**src/rtl/control_decodificador_if.sv**
```systemverilog
// Handshake and result bus of the SECDED (8,4) receive controller.
//   slave  : the controller (consumes the word, produces the result)
//   master : the producer/consumer around it (testbench, upstream, display)
//   in_valid/in_ready/palabra_rx    : received-word handshake
//   out_valid/out_ready             : result handshake
//   dato/pos_error/error_*          : decoded result, held until acknowledged
interface control_decodificador_if;
  logic       in_valid;
  logic       in_ready;
  logic [7:0] palabra_rx;
  logic       out_valid;
  logic       out_ready;
  logic [3:0] dato;
  logic [3:0] pos_error;
  logic       error_simple;
  logic       error_doble;

  modport master (
    output in_valid, palabra_rx, out_ready,
    input  in_ready, out_valid, dato, pos_error, error_simple, error_doble
  );

  modport slave (
    input  in_valid, palabra_rx, out_ready,
    output in_ready, out_valid, dato, pos_error, error_simple, error_doble
  );
endinterface

```
**src/rtl/control_decodificador.sv**
```systemverilog
// SECDED (8,4) receive sequencer: capture -> syndrome -> correct -> present.
//   clk, rst        : rising-edge clock, synchronous active-high reset
//   bus (slave)     : word in, result out, both with valid/ready
//   cnt_clr         : clears both statistics counters (wins over increments)
//   cnt_corregidos  : saturating count of corrected single errors
//   cnt_dobles      : saturating count of detected double errors
//   ocupado         : high whenever the FSM is not in IDLE
// Word layout, bit 7..0: g0 w3 w2 w1 p2 w0 p1 p0 (Hamming position k = bit k-1).
module control_decodificador #(
  parameter int CNT_W = 8
) (
  input  logic                 clk,
  input  logic                 rst,
  control_decodificador_if.slave bus,
  input  logic                 cnt_clr,
  output logic [CNT_W-1:0]     cnt_corregidos,
  output logic [CNT_W-1:0]     cnt_dobles,
  output logic                 ocupado
);

  typedef enum logic [1:0] {IDLE, SINDROME, CORRIGE, PRESENTA} state_t;

  state_t     state;
  logic [7:0] cap;

  // {eg, e2, e1, e0} of the captured word
  logic [3:0] sind;
  assign sind = {^cap,
                 cap[3] ^ cap[4] ^ cap[5] ^ cap[6],
                 cap[1] ^ cap[2] ^ cap[5] ^ cap[6],
                 cap[0] ^ cap[2] ^ cap[4] ^ cap[6]};

  // Correction works on the syndrome already registered in pos_error.
  logic [2:0] s;
  logic       eg;
  logic       es_simple;
  logic       es_doble;
  logic [7:0] mask;
  logic [7:0] fixed;

  assign s         = bus.pos_error[2:0];
  assign eg        = bus.pos_error[3];
  assign es_simple = eg;
  assign es_doble  = !eg && (s != 3'd0);

  // Only flip when a data/check position is named; eg=1 with s=0 means g0 itself
  // was hit and the payload is already good. In the double case the result is
  // forced to zero anyway, so the mask value does not matter there.
  always_comb begin
    mask = '0;
    if (s != 3'd0) mask[s - 3'd1] = 1'b1;
    fixed = cap ^ mask;
  end

  always_ff @(posedge clk) begin
    if (rst) begin
      state            <= IDLE;
      cap              <= '0;
      bus.in_ready     <= 1'b1;
      bus.out_valid    <= 1'b0;
      bus.dato         <= '0;
      bus.pos_error    <= '0;
      bus.error_simple <= 1'b0;
      bus.error_doble  <= 1'b0;
      ocupado          <= 1'b0;
      cnt_corregidos   <= '0;
      cnt_dobles       <= '0;
    end else begin
      case (state)
        IDLE: begin
          if (bus.in_valid) begin
            cap          <= bus.palabra_rx;
            bus.in_ready <= 1'b0;
            ocupado      <= 1'b1;
            state        <= SINDROME;
          end
        end
        SINDROME: begin
          bus.pos_error <= sind;
          state         <= CORRIGE;
        end
        CORRIGE: begin
          bus.dato         <= es_doble ? 4'b0000 : {fixed[6], fixed[5], fixed[4], fixed[2]};
          bus.error_simple <= es_simple;
          bus.error_doble  <= es_doble;
          bus.out_valid    <= 1'b1;
          state            <= PRESENTA;
        end
        PRESENTA: begin
          if (bus.out_ready) begin
            bus.out_valid <= 1'b0;
            bus.in_ready  <= 1'b1;
            ocupado       <= 1'b0;
            state         <= IDLE;
          end
        end
        default: begin
          bus.out_valid <= 1'b0;
          bus.in_ready  <= 1'b1;
          ocupado       <= 1'b0;
          state         <= IDLE;
        end
      endcase

      // Counters only advance in CORRIGE, so a held word is counted once.
      if (cnt_clr) begin
        cnt_corregidos <= '0;
        cnt_dobles     <= '0;
      end else if (state == CORRIGE) begin
        if (es_simple && (cnt_corregidos != '1)) cnt_corregidos <= cnt_corregidos + CNT_W'(1);
        if (es_doble  && (cnt_dobles     != '1)) cnt_dobles     <= cnt_dobles + CNT_W'(1);
      end
    end
  end

endmodule

```
**src/flat_wrapper.sv**
```systemverilog
// flat-port wrapper written by rule: the top's interface ports become plain ports
module control_decodificador_flat 
#(
  parameter int CNT_W = 8
)
  (clk, rst, cnt_clr, cnt_corregidos, cnt_dobles, ocupado, bus_in_valid, bus_palabra_rx, bus_out_ready, bus_in_ready, bus_out_valid, bus_dato, bus_pos_error, bus_error_simple, bus_error_doble);
  control_decodificador_if bus_i ();
  input  logic clk;
  input  logic rst;
  input  logic cnt_clr;
  output logic [CNT_W-1:0] cnt_corregidos;
  output logic [CNT_W-1:0] cnt_dobles;
  output logic ocupado;
  input wire logic [$bits(bus_i.in_valid)-1:0] bus_in_valid;
  input wire logic [$bits(bus_i.palabra_rx)-1:0] bus_palabra_rx;
  input wire logic [$bits(bus_i.out_ready)-1:0] bus_out_ready;
  output wire logic [$bits(bus_i.in_ready)-1:0] bus_in_ready;
  output wire logic [$bits(bus_i.out_valid)-1:0] bus_out_valid;
  output wire logic [$bits(bus_i.dato)-1:0] bus_dato;
  output wire logic [$bits(bus_i.pos_error)-1:0] bus_pos_error;
  output wire logic [$bits(bus_i.error_simple)-1:0] bus_error_simple;
  output wire logic [$bits(bus_i.error_doble)-1:0] bus_error_doble;
  assign bus_i.in_valid = bus_in_valid;
  assign bus_i.palabra_rx = bus_palabra_rx;
  assign bus_i.out_ready = bus_out_ready;
  assign bus_in_ready = bus_i.in_ready;
  assign bus_out_valid = bus_i.out_valid;
  assign bus_dato = bus_i.dato;
  assign bus_pos_error = bus_i.pos_error;
  assign bus_error_simple = bus_i.error_simple;
  assign bus_error_doble = bus_i.error_doble;
  control_decodificador #(.CNT_W(CNT_W)) u_core (.clk(clk), .rst(rst), .bus(bus_i), .cnt_clr(cnt_clr), .cnt_corregidos(cnt_corregidos), .cnt_dobles(cnt_dobles), .ocupado(ocupado));
endmodule
```
**config.mk**
```make
export PLATFORM = ihp-sg13g2
export DESIGN_NAME = control_decodificador_flat
export DESIGN_NICKNAME = d
export VERILOG_FILES = /design/src/rtl/control_decodificador_if.sv /design/src/rtl/control_decodificador.sv /design/src/flat_wrapper.sv
export SDC_FILE = /design/constraint.sdc
export NUM_CORES = 1
export LEC_CHECK = 0
export ABC_CLOCK_PERIOD_IN_PS = 1300
export BUFFER_PORTS_ARGS = -buffer_cell sg13g2_buf_2
export CELL_PAD_IN_SITES_DETAIL_PLACEMENT = 0
export CELL_PAD_IN_SITES_GLOBAL_PLACEMENT = 1
export CORE_MARGIN = 20
export CORE_UTILIZATION = 44
export CTS_CLUSTER_SIZE = 5
export DETAILED_ROUTE_END_ITERATION = 16
export PLACE_DENSITY = 0.84
export SETUP_SLACK_MARGIN = 0.05
export SYNTH_ARGS = -nofsm -noshare
export SYNTH_HDL_FRONTEND = slang
export SYNTH_SLANG_ARGS = --single-unit
```
**constraint.sdc**
```tcl
create_clock -name clk -period 1.3 [get_ports clk]
set_clock_uncertainty 0.1 [all_clocks]
set_input_delay 0.13 -clock clk [delete_from_list [all_inputs] [get_ports clk]]
set_output_delay 0.13 -clock clk [all_outputs]
set_load 0.01 [all_outputs]
```
Word-level counts from Yosys, hierarchy flattened
Cells that the tools add are included.

storage, ports and cells
  flip-flop bits (word level) = 39
  word-level logic and storage cells = 64
  output and inout bits = 29
  input port bits = 13

cells by class
  add/sub/neg operators = 3
  bitwise gates (word level) = 10
  mux-type cells = 14
  reduce and logical (&&, ||, !) cells = 17
  magnitude comparators = 2
  equality and inequality tests = 7

operators by type and width
  cell                                                               count
  adder 8 x 1 -> 8 bit, second input constant                        2
  != test 8 bit, second input constant                               2
  AND reduction 2 bit                                                5
  bitwise XOR 1 bit                                                  9
  one-hot mux 2 bit (4 select lines)                                 1
  XOR reduction 8 bit                                                1
  2-to-1 mux 7 bit                                                   1
  bitwise XOR 7 bit                                                  1
  one-hot mux 1 bit (2 select lines)                                 3
  2-to-1 mux 1 bit                                                   5
  equality test 2 bit, second input constant                         2
  logical AND 1 bit                                                  4
  less-than comparator 3 x 4 -> 1 bit, second input constant         1
  2-to-1 mux 2 bit                                                   2
  2-to-1 mux 4 bit                                                   1
  != test 2 bit, second input constant                               2
  nonzero test 2 bit                                                 2
  demux 1 bit (select 3 bit)                                         1
  greater-or-equal comparator 3 x 1 -> 1 bit, second input constant  1
  AND reduction 3 bit                                                1
  nonzero test 3 bit                                                 1
  subtractor 3 x 1 -> 3 bit, second input constant                   1
  equality test 2 x 1 -> 1 bit, second input constant                1
  logical NOT 2 bit                                                  1
  2 further kinds                                                    2

Longest topological paths before layout
Gate-level depths: netlist of the first run.

  depth after elaboration = 8
  mapped depth = 6
  mapped depth without buffers = 5

Worst setup path before layout of the first run
OpenSTA, ideal clock, no wires.

  path kind = reg-to-reg
  start = register u_core.cnt_dobles[2]
  end = register u_core.cnt_dobles[6]
  setup time = 0.125 ns
  data required time = 1.075 ns
  cell stages (with the launch flop) = 6
  setup slack = 0.138 ns
  arrival = 0.937 ns
  cells stage by stage = dfrbpq_1 nand4_1 nor4_2 nand3_1 mux2_1 nor2b_1

between the ends
  longest elaborated chain between the ends = 3
  elaborated cells on any way between the ends = 4
  those cells by class = add/sub: 1; eq/ne: 1; reduce/logical: 2

RTL lines
  item                                                          line                          RTL
  start, declared                                               control_decodificador.sv:17   output logic [CNT_W-1:0] cnt_dobles,
  start signal, assigned                                        control_decodificador.sv:111  if (es_doble && (cnt_dobles != '1)) cnt_dobles <= cnt_dobles + CNT_W'(1);
  branches (longest 3 deep; another with adder 8 x 1 -> 8 bit)  --

Parallel ways; which one is timed is not known.
A chain may end at the register's enable or synchronous reset.

Final worst setup path of the first run
  start = register u_core.state[0]
  end = register u_core.cnt_dobles[2]

between the ends
  longest elaborated chain between the ends = 2

RTL lines
  item                           line                          RTL
  start, declared                control_decodificador.sv:23   state_t state;
  start signal, assigned         control_decodificador.sv:57   state <= IDLE;
  start signal, assigned         control_decodificador.sv:75   state <= SINDROME;
  start signal, assigned         control_decodificador.sv:80   state <= CORRIGE;
  equality test 2 bit            control_decodificador.sv:109  end else if (state == CORRIGE) begin
  AND reduction 2 bit (no line)  --

Every way passes these cells.

==> results of run 1 <==
flip-flops by register name, indices dropped and copies added (netlist names), 2 cells and up:
signal                 cells
u_core.cap                 8
u_core.cnt_corregidos      8
u_core.cnt_dobles          8
u_core.bus.dato            4
u_core.bus.pos_error       4
u_core.state               2
path summary, 6_finish.rpt:
| check | from | end | slack [ns] | cells past startpoint |
|---|---|---|---|---|
| worst min register to register | u_core.bus.error_doble | u_core.bus.error_doble | 0.21 | 2 |
| worst max-delay path | u_core.state[0] | u_core.cnt_dobles[2] | 0.16 | 5 |
| worst min-delay path | bus_out_ready | u_core.state[0] | 0.04 | 3 |
| worst max register to register | u_core.state[0] | u_core.cnt_dobles[2] | 0.16 | 5 |
area by class of cell:
| cell class | count | area [µm²] |
|---|---|---|
| repair buffers | 62 | 606.0 |
| inverters | 5 | 27.22 |
| multi-input cells | 157 | 1555 |
| clock buffers | 9 | 130.6 |
| fillers | 438 | 3244 |
| flip-flops and latches | 39 | 1911 |
| tie cells | 39 | 283.0 |
| clock inverters | 1 | 5.443 |
worst max-delay path: cells and delay by family (launching register included):
family        cells  cell delay [ns]
flops             1             0.22
mux               1             0.17
simple gates      4             0.54
routing by layer:
metal	part of all wire	global-route usage	wire, µm
Metal5	0	0	0
Metal2	0.54	0.1369	3408
Metal4	0.014	0	86
Metal3	0.45	0.08687	2856
report_power, final:
part	total [W]	internal [W]	switching, W
Sequential	0.00172	0.00169	0.0000367
Combinational	0.000237	0.000112	0.000125
Clock	0.000520	0.000256	0.000264
Total	0.00248	0.00205	0.000426
kinds of logic after synthesis:
group,after synthesis,share of synthesized area
AOI/OAI and AO/OA,33,0.08718
other,1,0.002052
DFF,39,0.5403
buffers and inverters,10,0.02001
xor gates and xnor gates,21,0.08620
muxes,2,0.01026
and+or+nand+nor,101,0.2540
per-stage QoR:
stage / util / power (W) / cells / instance area (µm²)
2_1_floorplan: - / 0.001883 / 245 / 3812
3_3_place_gp: 0.5446 / 0.001957 / 293 / 4228
3_5_place_dp: 0.5446 / 0.001960 / 293 / 4228
4_1_cts: 0.5811 / 0.002498 / 312 / 4511
5_1_grt: 0.5820 / 0.002580 / 312 / 4518
6_report: 0.5820 / 0.002479 / 312 / 4518
layout by cell type, fill, tap and decap left out, drive strengths merged, types with 3 or more instances in the layout:
master       instances
o21ai                6
and4                 4
dlygate4sd3          9
nand4                4
nand2b               5
xor2                 7
inv                  6
tiehi               39
and3                 3
nand3b               4
buf                 62
a22oi                5
xnor2               14
nor3                14
nor2b                4
nor2                24
dfrbpq              39
a21oi               22
nand3                7
nand2               28
cell usage after synthesis:
library cell	count
nor3_2	1
nor3_1	13
buf_1	4
nand3_1	7
nand4_1	4
nor2b_1	4
a21oi_1	22
nand3b_1	4
and4_1	4
dfrbpq_1	39
nand2_1	28
buf_4	1
xnor2_1	14
nand2b_1	5
inv_1	5
or2_2	1
nor2_1	24
mux2_1	2
and2_1	1
xor2_1	7
or2_1	1
nor4_2	1
a22oi_1	5
tiehi	1
o21ai_1	6
and3_1	3
what timing repair did:
action | CTS | global route
hold endpoints to repair | 10 | 0
gates resized for setup | 0 | 1
hold buffers | 9 | 0
setup endpoints to repair | 0 | 8
==> out/metrics.cfg, run 1 <==
[placement]
dp_hpwl_mm=4.919
place.gp.congestion=0.5333
io_buffers=41
dp_slack_ns=0.1185

[detailed_routing]
first_iter_violations=60
drc=0
final_antenna_net_count=0
first_pass_iters=4
drt-total-wl_mm=6.351
via_count=1651
viasPerCell=5.292
wl_per_cell_um=20.36

[clocking]
cts_tree=built
cts.htree.levels=3
clk_path_buf_depth=2
cts-root-buf=buf_4
clkSlewWorstSetupHoldPaths_ns=0.04
clock_sinks=39
numCtsBuffers=9
cts_setup_buffers=0
insertion_delay_ns=0.23

[yosys]
synth_top_area_share=0.5403
avgSynthCellArea_um2=17.08
yosys.area.top_type=dfrbpq_1
ys_top_cells_by_area=dfrbpq_1 54%, nand2_1 5.7%, xnor2_1 5.7%, a21oi_1 5.6%, nor2_1 4.9%
yosysWarnings=1
netlist_instances=207
ys_types=26
ys_seq_elements=39
synth-seq-area-share=0.5403
synthesis.area_mm2=0.003536

[sta]
relSlewSlack=0.8829
fmax_mhz=874.5
drv_fanout=0
tns_ns=0
period_minus_slack_ns=1.144
slew_viol_final=0
hold_ws_ns=0.03553
rsz0062_at_grt=no
worstMarginPinSlew_ns=0.2936
period_share=0.8796
setup-violations-final=0
layout_setup_ws_ns=0.1565
finalHoldViolCount=0

[power_and_ir_drop]
peakVddDrop_mv=6.400
leakagePower_nw=220.9
p_per_area_mw_per_mm2=548.8

[critical_path]
crit_path_max_incr_delay_ns=0.22
crit_fanout=6
cp_slowest_cell=dfrbpq_1
required_ns=1.31
crit_path_end_kind=flip-flop
cp-start-kind=flip-flop
arrival_ns=1.16
criticalPathCategory=reg -> reg
crit_chain=nand2b_1 > nor3_2 > and3_1 > mux2_1 > nor2b_1

[global_routing]
gr-total-overflow=0
grt_pass1_wl_mm=10.18
antenna_found_initial=0
track_usage=0.05430
grt_max_degree=9
grt_pass1_vias=1722

[final_layout]
nets=326
n_antenna_cell=0
area_growth_pct=27.76
drive_above_1_share=0.1731

[die]
die_area_mm2=0.01681
initial_utilization=0.4556
io_pins=42
die_y_um=129.7
core_mm2=0.007762
tapcell.inserted=0
rows=23
die_w_um=129.7

[run_status]
outcome=finished, final reports clean

[worst_hold_path]
hold_path_class=in -> reg

[job]
cap_violations=0

Note: power is estimated with default switching activity, not from simulation.
==> run 2, diff against run 1 <==
--- a/config.mk
+++ b/config.mk
@@ -14,6 +14,7 @@
 export CTS_CLUSTER_SIZE = 5
 export DETAILED_ROUTE_END_ITERATION = 16
 export PLACE_DENSITY = 0.84
+export REMOVE_ABC_BUFFERS = 1
 export SETUP_SLACK_MARGIN = 0.05
 export SYNTH_ARGS = -nofsm -noshare
 export SYNTH_HDL_FRONTEND = slang
==> run 2 against run 1 <==
Effect of this change:
- first-iteration DRC count decreased by 10%
- power decreased by 0.23%
- worst hold slack about the same
- setup slack got worse by 0.013 ns
- maximum frequency decreased by 1.1%
- clock power decreased by 1%
- largest cell class unchanged
==> out/metrics.cfg, run 2 (synthesis results as in run 1) <==
[sta]
relSlewSlack=0.8846  ; +0.001730
finalHoldViolCount=0  ; unchanged
tns_ns=0  ; unchanged
drv_fanout=0  ; unchanged
period_share=0.8895  ; +0.009906
worstMarginPinSlew_ns=0.2893  ; -0.004338 ns
slew_viol_final=0  ; unchanged
layout_setup_ws_ns=0.1436  ; -0.01288 ns
fmax_mhz=864.8  ; -1.1%
period_minus_slack_ns=1.156  ; +0.01288 ns
setup-violations-final=0  ; unchanged
rsz0062_at_grt=no

[detailed_routing]
drt-total-wl_mm=6.177  ; -2.7%
drc=0  ; unchanged
viasPerCell=5.083  ; -3.9%
first_iter_violations=54  ; -10%
via_count=1596  ; -3.3%
final_antenna_net_count=0  ; unchanged
first_pass_iters=4  ; unchanged
wl_per_cell_um=19.67  ; -3.4%

[clocking]
cts_setup_buffers=0  ; unchanged
insertion_delay_ns=0.23  ; about the same
cts_tree=built
cts_resized=0  ; unchanged
holdBufCountCts=9  ; unchanged
clk_path_buf_depth=2  ; unchanged
clock_sinks=39  ; unchanged
cts.htree.levels=3  ; unchanged
clkSlewWorstSetupHoldPaths_ns=0.04  ; about the same
numCtsBuffers=9  ; unchanged
cts-root-buf=buf_4

[critical_path]
r2r-end=u_core.cnt_dobles[2]
r2r_cells=5  ; unchanged
required_ns=1.31  ; about the same
r2r_slack_ns=0.14  ; about the same
cp-start-kind=flip-flop
setup.worst_path.start=u_core.state[0]
crit_path_end_kind=flip-flop
criticalPathCategory=reg -> reg
crit_fanout=6  ; unchanged
r2r-start=u_core.state[0]
critPathCapture=u_core.cnt_dobles[2]
arrival_ns=1.17  ; about the same

[global_routing]
grt_pass1_wl_mm=9.936  ; -2.4%
antenna_found_initial=0  ; unchanged
grt_max_degree=9  ; unchanged
gr-total-overflow=0  ; unchanged
grt_pass1_vias=1643  ; -4.6%
track_usage=0.05359  ; -0.0007130

[placement]
dpl-instance-area_mm2=0.004235  ; +0.17%
io_buffers=41  ; unchanged
dp_hpwl_mm=4.842  ; -1.6%
dp_slack_ns=0.1431  ; +0.02457 ns
place.gp.congestion=0.5185  ; -2.8%

[power_and_ir_drop]
power_w=0.002474  ; -0.23%
leakagePower_nw=215.4  ; -2.5%
peakVddDrop_mv=4.248  ; -34%
p_per_area_mw_per_mm2=545.5  ; -0.59%

[final_layout]
area_growth_pct=28.22
final_common_cell=buf_2
drive_above_1_share=0.1688  ; -0.004287
fin_util=0.5842  ; +0.002103
n_antenna_cell=0  ; unchanged
top_regs=u_core.cap: 8 flops, u_core.cnt_corregidos: 8 flops, u_core.cnt_dobles: 8 flops
fin_area_mm2=0.004534  ; +0.36%
fillers=454  ; +3.7%
final-seq-area_mm2=0.001911  ; unchanged
multiInputGateArea_mm2=0.001548  ; -0.47%
nets=328  ; +0.61%
final_cell_mix=41 x buf_2, 39 x dfrbpq_1, 39 x tiehi

[die]
die_y_um=129.7  ; unchanged
tapcell.inserted=0  ; unchanged
rows=23  ; unchanged
die_w_um=129.7  ; unchanged
core_mm2=0.007762  ; unchanged
initial_utilization=0.4556  ; unchanged
io_pins=42  ; unchanged
die_area_mm2=0.01681  ; unchanged

[worst_hold_path]
hold_path_class=in -> reg

[job]
cap_violations=0  ; unchanged

[run_status]
outcome=finished, final reports clean

[run 2: per-layer routing]
metal	GRT usage	vias to the layer above	share of wire	wire, µm
Metal1	-	914	-	-
Metal2	0.1377	666	0.56	3444
Metal3	0.08357	16	0.43	2635
Metal4	0.0002782	0	0.016	98
Metal5	0	-	0	0
[run 2: worst max-delay path, stage by stage, from the launching register on]
cell	delay (ns)
dfrbpq_1	0.22
nand2b_1	0.17
nor3_2	0.13
and3_1	0.18
mux2_1	0.17
nor2b_1	0.07
[run 2: per-stage QoR]
step / hold WS, ns / std cells
finish: 0.03515 / 314
global route: 0.02550 / 314
CTS: 0.006407 / 313
detailed placement: 0.1915 / 294
global placement: 0.1926 / 294
floorplan: 0.08272 / 240
[run 2: layout make-up]
type | instances | share of cell area
multi-input combinational | 157 | 0.3413
timing repair buffer | 64 | 0.1389
clock buffer | 9 | 0.02881
inverter | 5 | 0.006002
clock inverter | 1 | 0.001200
tie | 39 | 0.06242
sequential | 39 | 0.4214
[run 2: worst min path at each step]
stage,start,end,slack (ns),cells past startpoint
3_3_place_gp,u_core.bus.error_doble,u_core.bus.error_doble,0.19,2
5_1_grt,bus_in_valid,u_core.state[0],0.03,3
2_1_floorplan,rst,u_core.bus.error_simple,0.08,1
3_5_place_dp,rst,u_core.cap[5],0.19,2
6_report,bus_in_valid,u_core.state[0],0.04,3
4_1_cts,bus_out_ready,u_core.state[0],0.006,3
[run 2: where the power goes]
group | switching [W] | internal, W | total, W
logic | 0.000130 | 0.000115 | 0.000244
clock network | 0.000259 | 0.000255 | 0.000514
registers | 0.0000293 | 0.00169 | 0.00172
